`src/rtl/range_frame_source.sv`:
```
// Framed sample source: buffers preloaded samples, streams them as one go/finish frame
// per start request and captures the receiver's returned range. Optional RANGE_FRAME_SELF_CHECK_EN.
module range_frame_source #(
    parameter int WIDTH = 16,
    parameter int DEPTH = 16
) (
    input  logic                         clock,
    input  logic                         reset,
    input  logic [WIDTH-1:0]             wr_data,
    input  logic                         wr_en,
    output logic                         wr_drop,
    output logic [$clog2(DEPTH+1)-1:0]   count,
    input  logic                         start,
    output logic                         start_err,
    output logic                         busy,
    output logic [WIDTH-1:0]             data_out,
    output logic                         go,
    output logic                         finish,
    input  logic [WIDTH-1:0]             range_in,
    input  logic                         error_in,
    output logic [WIDTH-1:0]             result,
    output logic                         result_valid,
    output logic                         result_error,
    output logic                         result_mismatch
);
    localparam int CW = $clog2(DEPTH+1);
    localparam int PW = $clog2(DEPTH);
    localparam logic [CW-1:0] DEPTH_C = CW'(DEPTH);
    localparam logic [PW-1:0] LAST_P  = PW'(DEPTH-1);

    typedef enum logic [1:0] {S_IDLE, S_SEND, S_WAIT} state_t;

    state_t           state_q, state_d;
    logic [WIDTH-1:0] mem_q [DEPTH];
    logic [PW-1:0]    wr_ptr_q, wr_ptr_d, rd_ptr_q, rd_ptr_d;
    logic [CW-1:0]    count_q, count_d, rem_q, rem_d;
    logic             err_acc_q, err_acc_d;
    logic             wr_drop_q, wr_drop_d, start_err_q, start_err_d;
    logic [WIDTH-1:0] result_q, result_d;
    logic             result_valid_q, result_valid_d;
    logic             result_error_q, result_error_d;
    logic             push, launch, posting;
    logic [CW-1:0]    count_w;

    always_comb begin
        state_d        = state_q;
        wr_ptr_d       = wr_ptr_q;
        rd_ptr_d       = rd_ptr_q;
        rem_d          = rem_q;
        err_acc_d      = err_acc_q;
        start_err_d    = 1'b0;
        result_d       = result_q;
        result_valid_d = 1'b0;
        result_error_d = result_error_q;
        launch         = 1'b0;
        posting        = 1'b0;
        go             = 1'b0;
        finish         = 1'b0;
        data_out       = '0;
        busy           = (state_q != S_IDLE);

        // Writes land only while idle; a same-cycle start sees the new sample.
        push      = wr_en && (state_q == S_IDLE) && (count_q < DEPTH_C);
        wr_drop_d = wr_en && !push;
        count_w   = count_q + CW'(push);
        count_d   = count_w;
        if (push)
            wr_ptr_d = (wr_ptr_q == LAST_P) ? '0 : wr_ptr_q + PW'(1);

        case (state_q)
            S_IDLE: begin
                if (start) begin
                    if (count_w >= CW'(2)) begin
                        launch    = 1'b1;
                        rem_d     = count_w;
                        err_acc_d = 1'b0;
                        state_d   = S_SEND;
                    end else begin
                        start_err_d = 1'b1;
                    end
                end
            end
            S_SEND: begin
                go        = 1'b1;
                finish    = (rem_q == CW'(1));
                data_out  = mem_q[rd_ptr_q];
                rd_ptr_d  = (rd_ptr_q == LAST_P) ? '0 : rd_ptr_q + PW'(1);
                count_d   = count_q - CW'(1);
                rem_d     = rem_q - CW'(1);
                err_acc_d = err_acc_q | error_in;
                if (rem_q == CW'(1))
                    state_d = S_WAIT;
            end
            S_WAIT: begin
                // Receiver registers its range one cycle after finish, so sample it here.
                posting        = 1'b1;
                result_d       = range_in;
                result_valid_d = 1'b1;
                result_error_d = err_acc_q | error_in;
                state_d        = S_IDLE;
            end
            default: state_d = S_IDLE;
        endcase
    end

    always_ff @(posedge clock) begin
        if (push)
            mem_q[wr_ptr_q] <= wr_data;
    end

    always_ff @(posedge clock) begin
        if (reset) begin
            state_q        <= S_IDLE;
            wr_ptr_q       <= '0;
            rd_ptr_q       <= '0;
            count_q        <= '0;
            rem_q          <= '0;
            err_acc_q      <= 1'b0;
            wr_drop_q      <= 1'b0;
            start_err_q    <= 1'b0;
            result_q       <= '0;
            result_valid_q <= 1'b0;
            result_error_q <= 1'b0;
        end else begin
            state_q        <= state_d;
            wr_ptr_q       <= wr_ptr_d;
            rd_ptr_q       <= rd_ptr_d;
            count_q        <= count_d;
            rem_q          <= rem_d;
            err_acc_q      <= err_acc_d;
            wr_drop_q      <= wr_drop_d;
            start_err_q    <= start_err_d;
            result_q       <= result_d;
            result_valid_q <= result_valid_d;
            result_error_q <= result_error_d;
        end
    end

`ifdef RANGE_FRAME_SELF_CHECK_EN
    logic [WIDTH-1:0] min_q, min_d, max_q, max_d;
    logic             first_q, first_d, mismatch_q, mismatch_d;

    always_comb begin
        min_d      = min_q;
        max_d      = max_q;
        first_d    = first_q;
        mismatch_d = 1'b0;
        if (launch)
            first_d = 1'b1;
        if (state_q == S_SEND) begin
            first_d = 1'b0;
            if (first_q) begin
                min_d = data_out;
                max_d = data_out;
            end else begin
                if (data_out < min_q) min_d = data_out;
                if (data_out > max_q) max_d = data_out;
            end
        end
        if (posting)
            mismatch_d = (range_in != (max_q - min_q));
    end

    always_ff @(posedge clock) begin
        if (reset) begin
            min_q      <= '0;
            max_q      <= '0;
            first_q    <= 1'b0;
            mismatch_q <= 1'b0;
        end else begin
            min_q      <= min_d;
            max_q      <= max_d;
            first_q    <= first_d;
            mismatch_q <= mismatch_d;
        end
    end

    assign result_mismatch = mismatch_q;
`else
    assign result_mismatch = 1'b0;
`endif

    assign wr_drop      = wr_drop_q;
    assign start_err    = start_err_q;
    assign count        = count_q;
    assign result       = result_q;
    assign result_valid = result_valid_q;
    assign result_error = result_error_q;
endmodule
```
`config.mk`:
```
export PLATFORM = asap7
export DESIGN_NAME = range_frame_source
export DESIGN_NICKNAME = d
export VERILOG_FILES = /design/src/rtl/range_frame_source.sv
export SDC_FILE = /design/constraint.sdc
export NUM_CORES = 1
export LEC_CHECK = 0
export BUFFER_PORTS_ARGS = -buffer_cell BUFx2_ASAP7_75t_R
export CORE_ASPECT_RATIO = 1.75
export CORE_UTILIZATION = 35
export CORNER = TC
export CTS_CLUSTER_DIAMETER = 20
export DETAILED_ROUTE_END_ITERATION = 6
export PLACE_DENSITY_LB_ADDON = 0.3
export SLEW_MARGIN = 20
export SYNTH_ARGS = -nofsm -noshare
export SYNTH_HDL_FRONTEND = slang
export SYNTH_SLANG_ARGS = --single-unit
```
`constraint.sdc`:
```
# times in ps, capacitances in fF
create_clock -name clock -period 260 [get_ports clock]
set_input_delay 26 -clock clock [delete_from_list [all_inputs] [get_ports clock]]
set_output_delay 26 -clock clock [all_outputs]
set_load 2 [all_outputs]
```
Yosys cells after proc, flatten, opt, wreduce, memory -nomap -nowiden
Memories as Yosys holds them, arrays and structs flattened. A register that Yosys moved wholly into a read port is not among the register bits.
Cells that the tools add are included.
{"block": "classes", "n_lt_le_gt_ge": 2, "mul": 0, "n_eq_ne": 8, "shift": 0, "muxes": 22, "n_reduce_logical": 10, "bitwise": 3, "addsub": 5, "div": 0}
{"op": "two-way mux 16 bit", "count": 1}
{"op": "two-way mux 4 bit", "count": 4}
{"op": "two-way mux 5 bit", "count": 3}
{"op": "one-hot mux 5 bit (2 select lines)", "count": 1}
{"op": "subtractor 5 x 1 -> 5 bit, second input constant", "count": 2}
{"op": "adder 4 x 1 -> 4 bit, second input constant", "count": 2}
{"op": "== test 4 bit, second input constant", "count": 2}
{"op": "two-way mux 1 bit", "count": 8}
{"op": "two-way mux 2 bit", "count": 3}
{"op": "AND reduction 3 bit", "count": 2}
{"op": "adder 5 x 1 -> 5 bit", "count": 1}
{"op": "== test 5 x 1 -> 1 bit, second input constant", "count": 1}
{"op": ">= comparator 5 x 2 -> 1 bit, second input constant", "count": 1}
{"op": "< comparator 5 bit, second input constant", "count": 1}
{"op": "!= test 2 bit, second input constant", "count": 2}
{"op": "one-hot mux 2 bit (2 select lines)", "count": 1}
{"op": "nonzero test 2 bit", "count": 2}
{"op": "logical AND 1 bit", "count": 3}
{"op": "OR reduction 3 bit", "count": 1}
{"op": "== test 2 x 1 -> 1 bit, second input constant", "count": 1}
{"op": "== test 2 bit, second input constant", "count": 1}
{"op": "logical NOT 2 bit", "count": 1}
{"op": "!= test 2 x 1 -> 1 bit, second input constant", "count": 1}
{"op": "NOT 1 bit", "count": 2}
{"op": "other kinds (3)", "count": 3}
{"block": "word_totals", "input_bits": 37, "out_inout_bits": 45, "mem_count": 1, "mem_bits_rw": 256, "wordCells": 62, "latch_bits": 0, "reg_bits": 41, "mem_bits_ro": 0}
{"name": "mem_q", "depth": 16, "width": 16, "rd": 1, "rd_ports_with_merged_regs": 1, "wr": 1, "line": "34", "source": "logic [WIDTH-1:0] mem_q [DEPTH];"}

Longest topological paths before layout
Gate-level depths: netlist of the first run.
{"block": "depth", "word_depth": 8, "depth_mapped": 9, "depth_no_buf": 6}

Worst setup path before layout of the first run
OpenSTA, ideal clock, no wires.
{"block": "synth_timing", "path_type": "reg2reg", "startpoint": "register state_q[0]", "endpoint": "memory mem_q[4][11]", "slack_ps": -36.4, "path_stages_with_launch": 8, "arrival_ps": 278.4, "setup_time_ps": 18.0, "period_less_slack_ps": 296.4, "n_path_buf": 2, "t_required_ps": 242.0, "cell_sequence": "DFFHQNx1 > INVx1 > OR4x1 > OR5x1 > BUFx2 > BUFx3 > NAND2x1 > OA21x2"}
{"block": "synth_between", "elab_chain_len": 5}
{"element": "start: declaration", "line": "33", "source": "state_t state_q, state_d;"}
{"element": "start signal: assignment", "line": "125", "source": "state_q <= state_d;"}
{"element": "logical NOT 2 bit", "line": "63", "source": "push = wr_en && (state_q == S_IDLE) && (count_q < DEPTH_C);"}
{"element": "logical AND 1 bit (2 in a row)", "line": "63"}
{"element": "two-way mux 1 bit", "line": "107", "source": "if (push)"}
{"element": "two-way mux 1 bit (implied by the code)", "line": "108", "source": "mem_q[wr_ptr_q] <= wr_data;"}
{"element": "end: declaration", "line": "34"}
Every way passes these cells.

==> results.py, run 1 <==
metrics = {
    "status": {
        "run_status": "finished, violations left",
        "violations": "setup timing",
    },
    "global_routing": {
        "grt_pass1_vias": 13900,
        "grtUsagem2": 0.200,
        "top_usage_layer": "M3",
        "overflow": 0,
        "m4_usage": 0.0182,
        "grt_usage": 0.0958,
        "grt_pass1_wl_um": 8130,
        "grt_max_degree": 49,
        "grt.m3_usage": 0.223,
    },
    "route": {
        "via_per_inst": 7.23,
        "vias": 15300,
        "drtIter0Drc": 301,
        "ant_nets": 0,
        "routed_wl_um": 5720,
        "dr.pass1.iters": 3,
        "wl_per_cell_um": 2.70,
        "drc": 0,
    },
    "floorplan": {
        "pin_count": 82,
        "rows": 117,
        "start_util": 0.354,
        "fp.dieW_um": 20.2,
        "dieArea_um2": 686,
        "core_area_um2": 575,
        "die_h_um": 33.9,
    },
    "sta": {
        "max_freq_ghz": 2.40,
        "finalSetupViolations": 288,
        "period_needed_ps": 417,
        "fin_hold_ws_ps": 1.65,
        "rsz0062_at_grt": "yes",
        "finalCritPeriodShare": 1.61,
        "fin_ws_ps": -157,
        "worst_pin_slew_ps": 80.1,
        "finalHoldViolations": 0,
        "max_slew_margin": 0.750,
        "fin_skew_ps": 9.12,
        "maxSlewViolCount": 0,
    },
    "place": {
        "portBuffers": 80,
        "dp.final_hpwl_um": 3510,
        "gp_congestion": 0.567,
        "dpl.cell_count": 1926,
        "placed_cell_area_um2": 225,
        "place_worst_setup_slack_ps": -52.6,
    },
    "final_layout": {
        "fin_nets": 1910,
        "nFillCells": 2704,
        "diodes": 0,
        "post-route-util": 0.464,
        "final_cells": 2118,
        "layout-drive-gt1-share": 0.522,
        "final-seq-area_um2": 87.8,
        "area_delta_synth_final_pct": 30.9,
        "multi_input_area_um2": 113,
        "stdcell_area_um2": 267,
    },
    "cts": {
        "h-tree-depth": 1,
        "cts_inserted_buffers": 17,
        "cts_tree": "done",
        "root_buffer": "BUFx8",
        "insertion_delay_ps": 88,
        "clockBufferDepth": 3,
        "path_clk_slew_ps": 21,
        "cts_num_sinks": 301,
    },
    "yosys": {
        "synthTopCellsByArea": "DFFHQNx1, AO21x1, NOR2x1",
        "synthesis.area_um2": 204,
        "synth_warnings": 1,
        "synth_async_sr_flop_share": 0,
        "synth_area_leader_cell": "DFFHQNx1",
        "ys_seq_area_frac": 0.431,
        "yosysTopAreaCellShare": 0.431,
        "syn_area_per_cell_um2": 0.129,
        "ys_ff_latch": 301,
        "syn-num-nets": 1621,
        "syn_inst": 1584,
        "ys.flop_type": "DFFHQNx1",
        "synth_cell_types": 35,
    },
    "run": {
        "maxCapViolCount": 0,
    },
    "worst_setup_path": {
        "rrSetupSlack_ps": -61,
        "critPathMaxFanout": 36,
        "r2r_start": "state_q[0]",
        "rr_endpoint": "mem_q[10][9]",
        "worstPathRequired_ps": 234,
        "crit_path_start_kind": "register",
        "arrival_ps": 391,
        "cp-end-kind": "output pin",
        "reg2reg_depth": 9,
        "crit_type": "reg2out",
    },
    "hold_path": {
        "holdPathStages": 3,
        "hold_path_class": "in2reg",
        "whs_endpoint": "mem_q[6][15]",
        "hp-start": "wr_data[15]",
    },
    "pwr": {
        "p_leak_uw": 0.315,
        "powerDensity_mw_per_mm2": 19400,
        "vdd_drop_max_uv": 7780,
    },
}
==> kinds of logic (layout without fill, tap and decap cells) <==
group,after synthesis,after routing,share of synthesized area
AOI/OAI and AO/OA,574,574,0.280
and+or+nand+nor,455,456,0.200
buffers and inverters,240,539,0.0784
DFF,301,301,0.431
xor gates and xnor gates,13,13,0.0102
other,1,1,0.000215
==> worst max-delay path, cell delays in order (launching register included) <==
cell      delay (ps)
DFFHQNx3          89
BUFx12f           32
OA211x2           45
OR3x1             30
OA21x2            18
AO32x1            40
BUFx3             28
==> sequential cells by signal, summed over array words and instances, names as in the netlist, named ones only <==
| signal | count |
|---|---|
| rem_q | 5 |
| mem_q | 256 |
| result_error | 1 |
| state_q | 2 |
| count | 5 |
| result | 16 |
| start_err | 1 |
| wr_drop | 1 |
| result_valid | 1 |
| rd_ptr_q | 4 |
| err_acc_q | 1 |
| wr_ptr_q | 4 |
==> synth_stat cells, types with 3 or more instances <==
library cell    n
AND2x2         78
AND2x4          6
AND3x1         18
AND3x4          3
AND4x1          4
AO21x1        282
AO21x2         28
AO32x1         10
AO33x2          7
AOI21x1         6
BUFx12f         4
BUFx2         101
BUFx3          22
BUFx6f          6
DFFHQNx1      301
INVx1         106
NAND2x1       118
NOR2x1        186
OA211x2        79
OA21x2        118
OAI21x1        42
OR2x2           3
OR3x1          33
XNOR2x2        10
XOR2x2          3
==> how the worst max path moves through the flow <==
| stage | endpoint | slack (ps) | depth (start not counted) |
|---|---|---|---|
| floorplan | mem_q[0][11] | -24 | 8 |
| global placement | data_out[15] | -54 | 8 |
| detailed placement | data_out[6] | -53 | 7 |
| CTS | data_out[9] | -148 | 7 |
| global route | data_out[2] | -160 | 7 |
| finish | data_out[12] | -157 | 6 |
==> metrics by stage <==
stage | setup TNS (ps) | total power (µW)
after floorplan | -1334 | 3450
after global placement | -2676 | 3840
after detailed placement | -2740 | 3840
after CTS | -9298 | 5100
after global routing | -14806 | 5290
final | -12842 | 5160
==> layer usage <==
layer  wire length, µm  share of wire
M3                3170           0.55
M7                   9         0.0016
M4                 447          0.078
M6                   6         0.0010
M5                 102          0.018
M2                1980           0.35
==> repair_timing <==
item,CTS,global route
gates resized for setup,239,164
setup endpoints to repair,238,296
hold buffers,96,3
setup buffers,26,20
hold endpoints to repair,282,3
cloned,20,10
pin swaps,27,12
==> power by group <==
part | internal [µW] | total (µW) | switching, µW
Sequential | 1810 | 2020 | 208
Combinational | 1200 | 2080 | 877
Clock | 553 | 1060 | 507
==> placed cells by master (no fill, tap or decap), drive strengths merged <==
master / Yosys / final
XNOR2: 10 / 10
OR5: 1 / 1
AND5: 1 / 1
AOI21: 6 / 6
AO32: 10 / 10
INV: 106 / 110
OR3: 33 / 33
NOR2: 186 / 186
AO21: 310 / 310
CKINVDC: 0 / 1
OA211: 79 / 79
OA21: 118 / 118
AND2: 84 / 84
AND3: 22 / 23
OAI21: 42 / 42
AOI221: 1 / 1
XOR2: 3 / 3
AO33: 7 / 7
AND4: 5 / 5
AOI211: 1 / 1
NAND2: 119 / 119
BUF: 134 / 428
TIELO: 1 / 1
OR2: 3 / 3
OR4: 1 / 1
DFFHQN: 301 / 301
==> area by class of cell <==
cell class / count / area share
Clock buffer: 25 / 0.0250
Tie cell: 1 / 0.000164
Multi-Input combinational cell: 1043 / 0.423
Tap cell: 234 / 0.0256
Sequential cell: 301 / 0.330
Clock inverter: 5 / 0.00284
Timing Repair Buffer: 403 / 0.176
Inverter: 106 / 0.0181
Power figures use the tool's default switching activity.
==> run 2, diff against run 1 <==
--- a/config.mk
+++ b/config.mk
@@ -5,6 +5,7 @@
 export SDC_FILE = /design/constraint.sdc
 export NUM_CORES = 1
 export LEC_CHECK = 0
+export ABC_AREA = 1
 export BUFFER_PORTS_ARGS = -buffer_cell BUFx2_ASAP7_75t_R
 export CORE_ASPECT_RATIO = 1.75
 export CORE_UTILIZATION = 35
@@ -12,6 +13,7 @@
 export CTS_CLUSTER_DIAMETER = 20
 export DETAILED_ROUTE_END_ITERATION = 6
 export PLACE_DENSITY_LB_ADDON = 0.3
+export SKIP_CTS_REPAIR_TIMING = 1
 export SLEW_MARGIN = 20
 export SYNTH_ARGS = -nofsm -noshare
 export SYNTH_HDL_FRONTEND = slang
==> run 2 against run 1 <==
The run still ends with setup timing unresolved. Register-to-register slack improved by 22 ps. Fmax up 8.1%. First-iteration DRC count shrank 12%. Routed wire length is 0.51% lower. Cell count decreased by 1.7%. Combinational power hardly changed. Power grew 0.77%. Worst setup slack better by 31 ps. Synthesized area increased by 0.24%. Die area rose by 0.23%. Largest power group unchanged.
==> results.py, run 2 <==
metrics = {
    "status": {
        "run_status": "finished, violations left",
        "violations": "setup timing",
    },
    "worst_setup_path": {
        "crit_path_start_kind": "register",
        "cp_cell_sequence": "INVx6 > BUFx6f > AO21x1 > AO21x1 > AOI21x1 > OAI21x1 > AOI21x1 > BUFx2",
        "reg2reg_depth": 9,
        "worstPathRequired_ps": 234,
        "r2r_start": "state_q[0]",
        "crit_type": "reg2out",
        "cp-end-kind": "output pin",
        "crit_buf_inv": 3,
        "critPathMaxFanout": 22,
        "cp_slowest_cell": "DFFHQNx3",
        "slowest_delay_ps": 80,
        "crit_family": "compound AO/OA/AOI/OAI gates",
        "rrSetupSlack_ps": -39,
        "path_depth": 8,
        "arrival_ps": 360,
    },
    "final_layout": {
        "nFillCells": 2701,
        "largest-register": "mem_q",
        "post-route-util": 0.452,
        "layout-drive-gt1-share": 0.434,
        "diodes": 0,
        "largest_reg_flops": 256,
        "area_delta_synth_final_pct": 28.4,
        "final_common_cell": "AO21x1",
        "fin_nets": 1872,
        "layout_common_cells": "AO21x1, DFFHQNx1, NOR2x2, BUFx2, OA21x2",
    },
    "global_routing": {
        "grt_usage": 0.0849,
        "grt_pass1_vias": 12900,
        "overflow": 0,
        "grt_max_degree": 44,
        "grt_pass1_wl_um": 7290,
    },
    "floorplan": {
        "pin_count": 82,
        "fp.dieW_um": 20.3,
        "core_area_um2": 580,
        "rows": 118,
        "dieArea_um2": 687,
        "start_util": 0.352,
        "die_h_um": 33.9,
    },
    "pwr": {
        "vdd_drop_max_uv": 5710,
        "powerDensity_mw_per_mm2": 19900,
        "p_leak_uw": 0.299,
    },
    "hold_path": {
        "hp-start": "wr_data[0]",
        "hold_path_class": "in2reg",
        "holdPathStages": 3,
    },
    "route": {
        "wl_m2_um": 1880,
        "dr_wl_m4_um": 335,
        "drc": 0,
        "wl_per_cell_um": 2.73,
        "drtIter0Drc": 266,
        "ant_nets": 0,
        "via_per_inst": 7.15,
        "dr.pass1.iters": 4,
        "routed_wl_um": 5690,
        "vias": 14900,
        "wl_m3_um": 3300,
    },
    "yosys": {
        "syn_area_per_cell_um2": 0.129,
        "synth_common_cells": "AO21x1, DFFHQNx1, NOR2x1",
        "synth_warnings": 1,
        "synth_cell_types": 31,
        "synthesis.area_um2": 204,
        "ys_seq_area_frac": 0.430,
        "synthTopCellsByArea": "DFFHQNx1, AO21x1, NOR2x1",
        "syn-num-nets": 1619,
        "ys_ff_latch": 301,
        "synth_area_leader_cell": "DFFHQNx1",
        "yosysTopAreaCellShare": 0.430,
        "synth_most_common_cell": "AO21x1",
        "ys.flop_type": "DFFHQNx1",
        "synth_async_sr_flop_share": 0,
        "syn_inst": 1582,
    },
    "sta": {
        "setup-tns-final_ps": -6964,
        "rsz0062_at_grt": "yes",
        "worst_pin_slew_ps": 95.6,
        "finalCritPeriodShare": 1.49,
        "max_freq_ghz": 2.59,
        "max_slew_margin": 0.701,
        "fin_skew_ps": 6.83,
        "finalHoldViolations": 0,
        "maxSlewViolCount": 0,
        "fin_hold_ws_ps": 4.19,
        "fin_ws_ps": -126,
        "period_needed_ps": 386,
        "finalSetupViolations": 284,
    },
    "cts": {
        "insertion_delay_ps": 86,
        "cts_tree": "done",
        "root_buffer": "BUFx8",
        "path_clk_slew_ps": 18,
        "h-tree-depth": 1,
        "cts_inserted_buffers": 16,
        "cts_num_sinks": 301,
        "clockBufferDepth": 3,
    },
    "place": {
        "portBuffers": 80,
        "gp_congestion": 0.575,
        "dp.final_hpwl_um": 3580,
    },
    "run": {
        "maxCapViolCount": 0,
    },
}
## run 2: report_power, final
part           internal (µW)  leakage, µW  switching (µW)  total [µW]
clock                    557       0.0109             491        1050
sequential              1810       0.0659             249        2060
combinational           1110        0.222             978        2090
total                   3480        0.299            1720        5200
## run 2: final cells by class
class	count	area (µm²)	share of cell area
clock buffer	24	6.74	0.0257
clock inverter	4	0.569	0.00217
inverter	63	2.97	0.0114
multi-input combinational	1090	115	0.439
sequential	301	87.9	0.335
tap	236	6.88	0.0263
tie	1	0.0437	0.000167
timing repair buffer	362	42.0	0.160
## run 2: per-stage QoR
step	setup WS, ps	power, µW	instances	cell area [µm²]
after floorplan	-18.7	3410	1582	207
after global placement	-39.6	3740	1901	222
after detailed placement	-39.5	3750	1901	222
after CTS	-136	4760	1929	230
after global routing	-138	5330	2081	262
final	-126	5200	2081	262
## run 2: cell families (layout without fill, tap and decap cells)
group	after synthesis	in the layout	share of synthesized area
compound gates	659	659	0.311
flops	301	301	0.430
other cells	1	1	0.000214
simple gates	430	431	0.191
buf+inv	191	453	0.0670
## run 2: final timing paths
check                       to
setup / recovery  data_out[12]
hold / removal     mem_q[8][0]
setup reg to reg  mem_q[8][13]
hold reg to reg   mem_q[14][8]
## run 2: worst register-to-register path: cells and delay by family, from the launching register on
family | cells | stage delay [ps]
compound gates | 1 | 23
buf+inv | 4 | 107
simple gates | 4 | 104
flops | 1 | 58
## run 2: layer usage
layer  GRT usage  part of all wire  vias up
M7             0                 0        -
M6             0                 0        0
M5        0.0200             0.031        0
M4        0.0178             0.059       89
M3         0.204              0.58      609
M2         0.164              0.33     8410
M1             -                 -     5781
==> run 3, diff against run 2 <==
--- a/config.mk
+++ b/config.mk
@@ -6,13 +6,14 @@
 export NUM_CORES = 1
 export LEC_CHECK = 0
 export ABC_AREA = 1
-export BUFFER_PORTS_ARGS = -buffer_cell BUFx2_ASAP7_75t_R
+export BUFFER_PORTS_ARGS = -buffer_cell BUFx4_ASAP7_75t_R
 export CORE_ASPECT_RATIO = 1.75
 export CORE_UTILIZATION = 35
 export CORNER = TC
 export CTS_CLUSTER_DIAMETER = 20
 export DETAILED_ROUTE_END_ITERATION = 6
 export PLACE_DENSITY_LB_ADDON = 0.3
+export RECOVER_POWER = 25
 export SKIP_CTS_REPAIR_TIMING = 1
 export SLEW_MARGIN = 20
 export SYNTH_ARGS = -nofsm -noshare
==> run 3 against run 2 <==
The flow still finishes with violations (setup timing). Critical endpoint is now data_out[9]. Sequential cell count did not move. Combinational power fell by 3%. Cell count fell by 0.48%.
==> results.py, run 3 (synthesis gave the netlist of run 2 again) <==
metrics = {
    "status": {
        "run_status": "finished, violations left",
        "violations": "setup timing",
    },
    "route": {
        "drtIter0Drc": 253,
        "via_per_inst": 7.13,
        "ant_nets": 0,
        "drc": 0,
        "vias": 14800,
        "wl_m2_um": 1800,
        "dr_wl_m4_um": 394,
        "dr.pass1.iters": 4,
        "routed_wl_um": 5410,
        "wl_per_cell_um": 2.61,
        "wl_m3_um": 3130,
    },
    "sta": {
        "max_slew_margin": 0.690,
        "fin_skew_ps": 8.25,
        "max_freq_ghz": 2.49,
        "finalCritPeriodShare": 1.54,
        "maxSlewViolCount": 0,
        "finalHoldViolations": 0,
        "rsz0062_at_grt": "yes",
        "finalSetupViolations": 291,
        "period_needed_ps": 401,
        "fin_ws_ps": -141,
        "worst_pin_slew_ps": 99.1,
    },
    "run": {
        "maxCapViolCount": 0,
    },
    "pwr": {
        "p_leak_uw": 0.296,
        "powerDensity_mw_per_mm2": 19400,
        "vdd_drop_max_uv": 6710,
    },
    "worst_setup_path": {
        "rrSetupSlack_ps": -39,
        "worstPathRequired_ps": 234,
        "critPathMaxFanout": 34,
        "crit_path_start_kind": "register",
        "arrival_ps": 375,
        "crit_type": "reg2out",
        "cp-end-kind": "output pin",
    },
    "floorplan": {
        "pin_count": 82,
        "core_area_um2": 580,
        "fp.dieW_um": 20.3,
        "start_util": 0.352,
        "die_h_um": 33.9,
        "rows": 118,
        "dieArea_um2": 687,
    },
    "final_layout": {
        "area_delta_synth_final_pct": 27.6,
        "largest_reg_flops": 256,
        "post-route-util": 0.449,
        "nFillCells": 2721,
        "diodes": 0,
        "final_common_cell": "AO21x1",
        "layout-drive-gt1-share": 0.425,
        "stdcell_area_um2": 260,
        "final-seq-area_um2": 87.9,
        "largest-register": "mem_q",
        "layout_common_cells": "AO21x1, DFFHQNx1, NOR2x2, OA21x2, BUFx2",
        "multi_input_area_um2": 114,
        "fin_nets": 1863,
    },
    "global_routing": {
        "grt_max_degree": 39,
        "grt_usage": 0.0838,
        "overflow": 0,
        "grt_pass1_vias": 12900,
        "grt_pass1_wl_um": 7240,
    },
    "place": {
        "placed_cell_area_um2": 225,
        "portBuffers": 80,
        "place_worst_setup_slack_ps": -33.7,
        "dp.final_hpwl_um": 3520,
        "gp_congestion": 0.568,
    },
    "cts": {
        "cts_num_sinks": 301,
        "cts_tree": "done",
        "insertion_delay_ps": 87,
        "cts_inserted_buffers": 16,
        "root_buffer": "BUFx8",
        "path_clk_slew_ps": 23,
        "clockBufferDepth": 3,
        "h-tree-depth": 1,
    },
    "hold_path": {
        "hold_path_class": "in2reg",
    },
}
[run 3: metal layers]
metal  track usage  share of wire
M7               0              0
M6               0              0
M2           0.166           0.33
M3           0.200           0.58
M5          0.0148          0.015
M4          0.0194          0.073
[run 3: cell type report]
cell class / count / share of cell area
tap: 236 / 0.0264
sequential: 301 / 0.337
clock inverter: 5 / 0.00168
clock buffer: 22 / 0.0224
multi-input combinational: 1089 / 0.439
timing repair buffer: 354 / 0.162
tie: 1 / 0.000168
inverter: 63 / 0.0113
[run 3: report_power, final]
| part | switching [µW] | internal [µW] |
|---|---|---|
| sequential | 243 | 1810 |
| combinational | 950 | 1080 |
| clock | 483 | 479 |
[run 3: worst paths after layout]
kind,startpoint,cells after the start,end
worst max-delay path,register,8,data_out[9]
worst min-delay path,wr_data[8],3,mem_q[15][8]
worst min register to register,mem_q[14][7],2,mem_q[14][7]
worst max register to register,state_q[1],10,mem_q[13][15]
[run 3: per-stage QoR]
stage | total power (µW) | hold WS [ps] | std cells | setup TNS [ps]
after global placement | 3780 | 55.2 | 1903 | -2512
after CTS | 4720 | -40.8 | 1930 | -5924
after detailed placement | 3790 | 55.0 | 1903 | -2853
after floorplan | 3410 | 28.6 | 1582 | -1843
final | 5050 | 1.36 | 2071 | -7865
after global routing | 5180 | -0.527 | 2071 | -9316
[run 3: worst max-delay path, cell delays in order (launching register included)]
cell and delay [ps]:
DFFHQNx2 72, INVx3 21, BUFx12f 23, AO21x1 37, AO21x1 24, AOI21x1 14
OAI21x1 14, AOI21x1 21, BUFx4 31
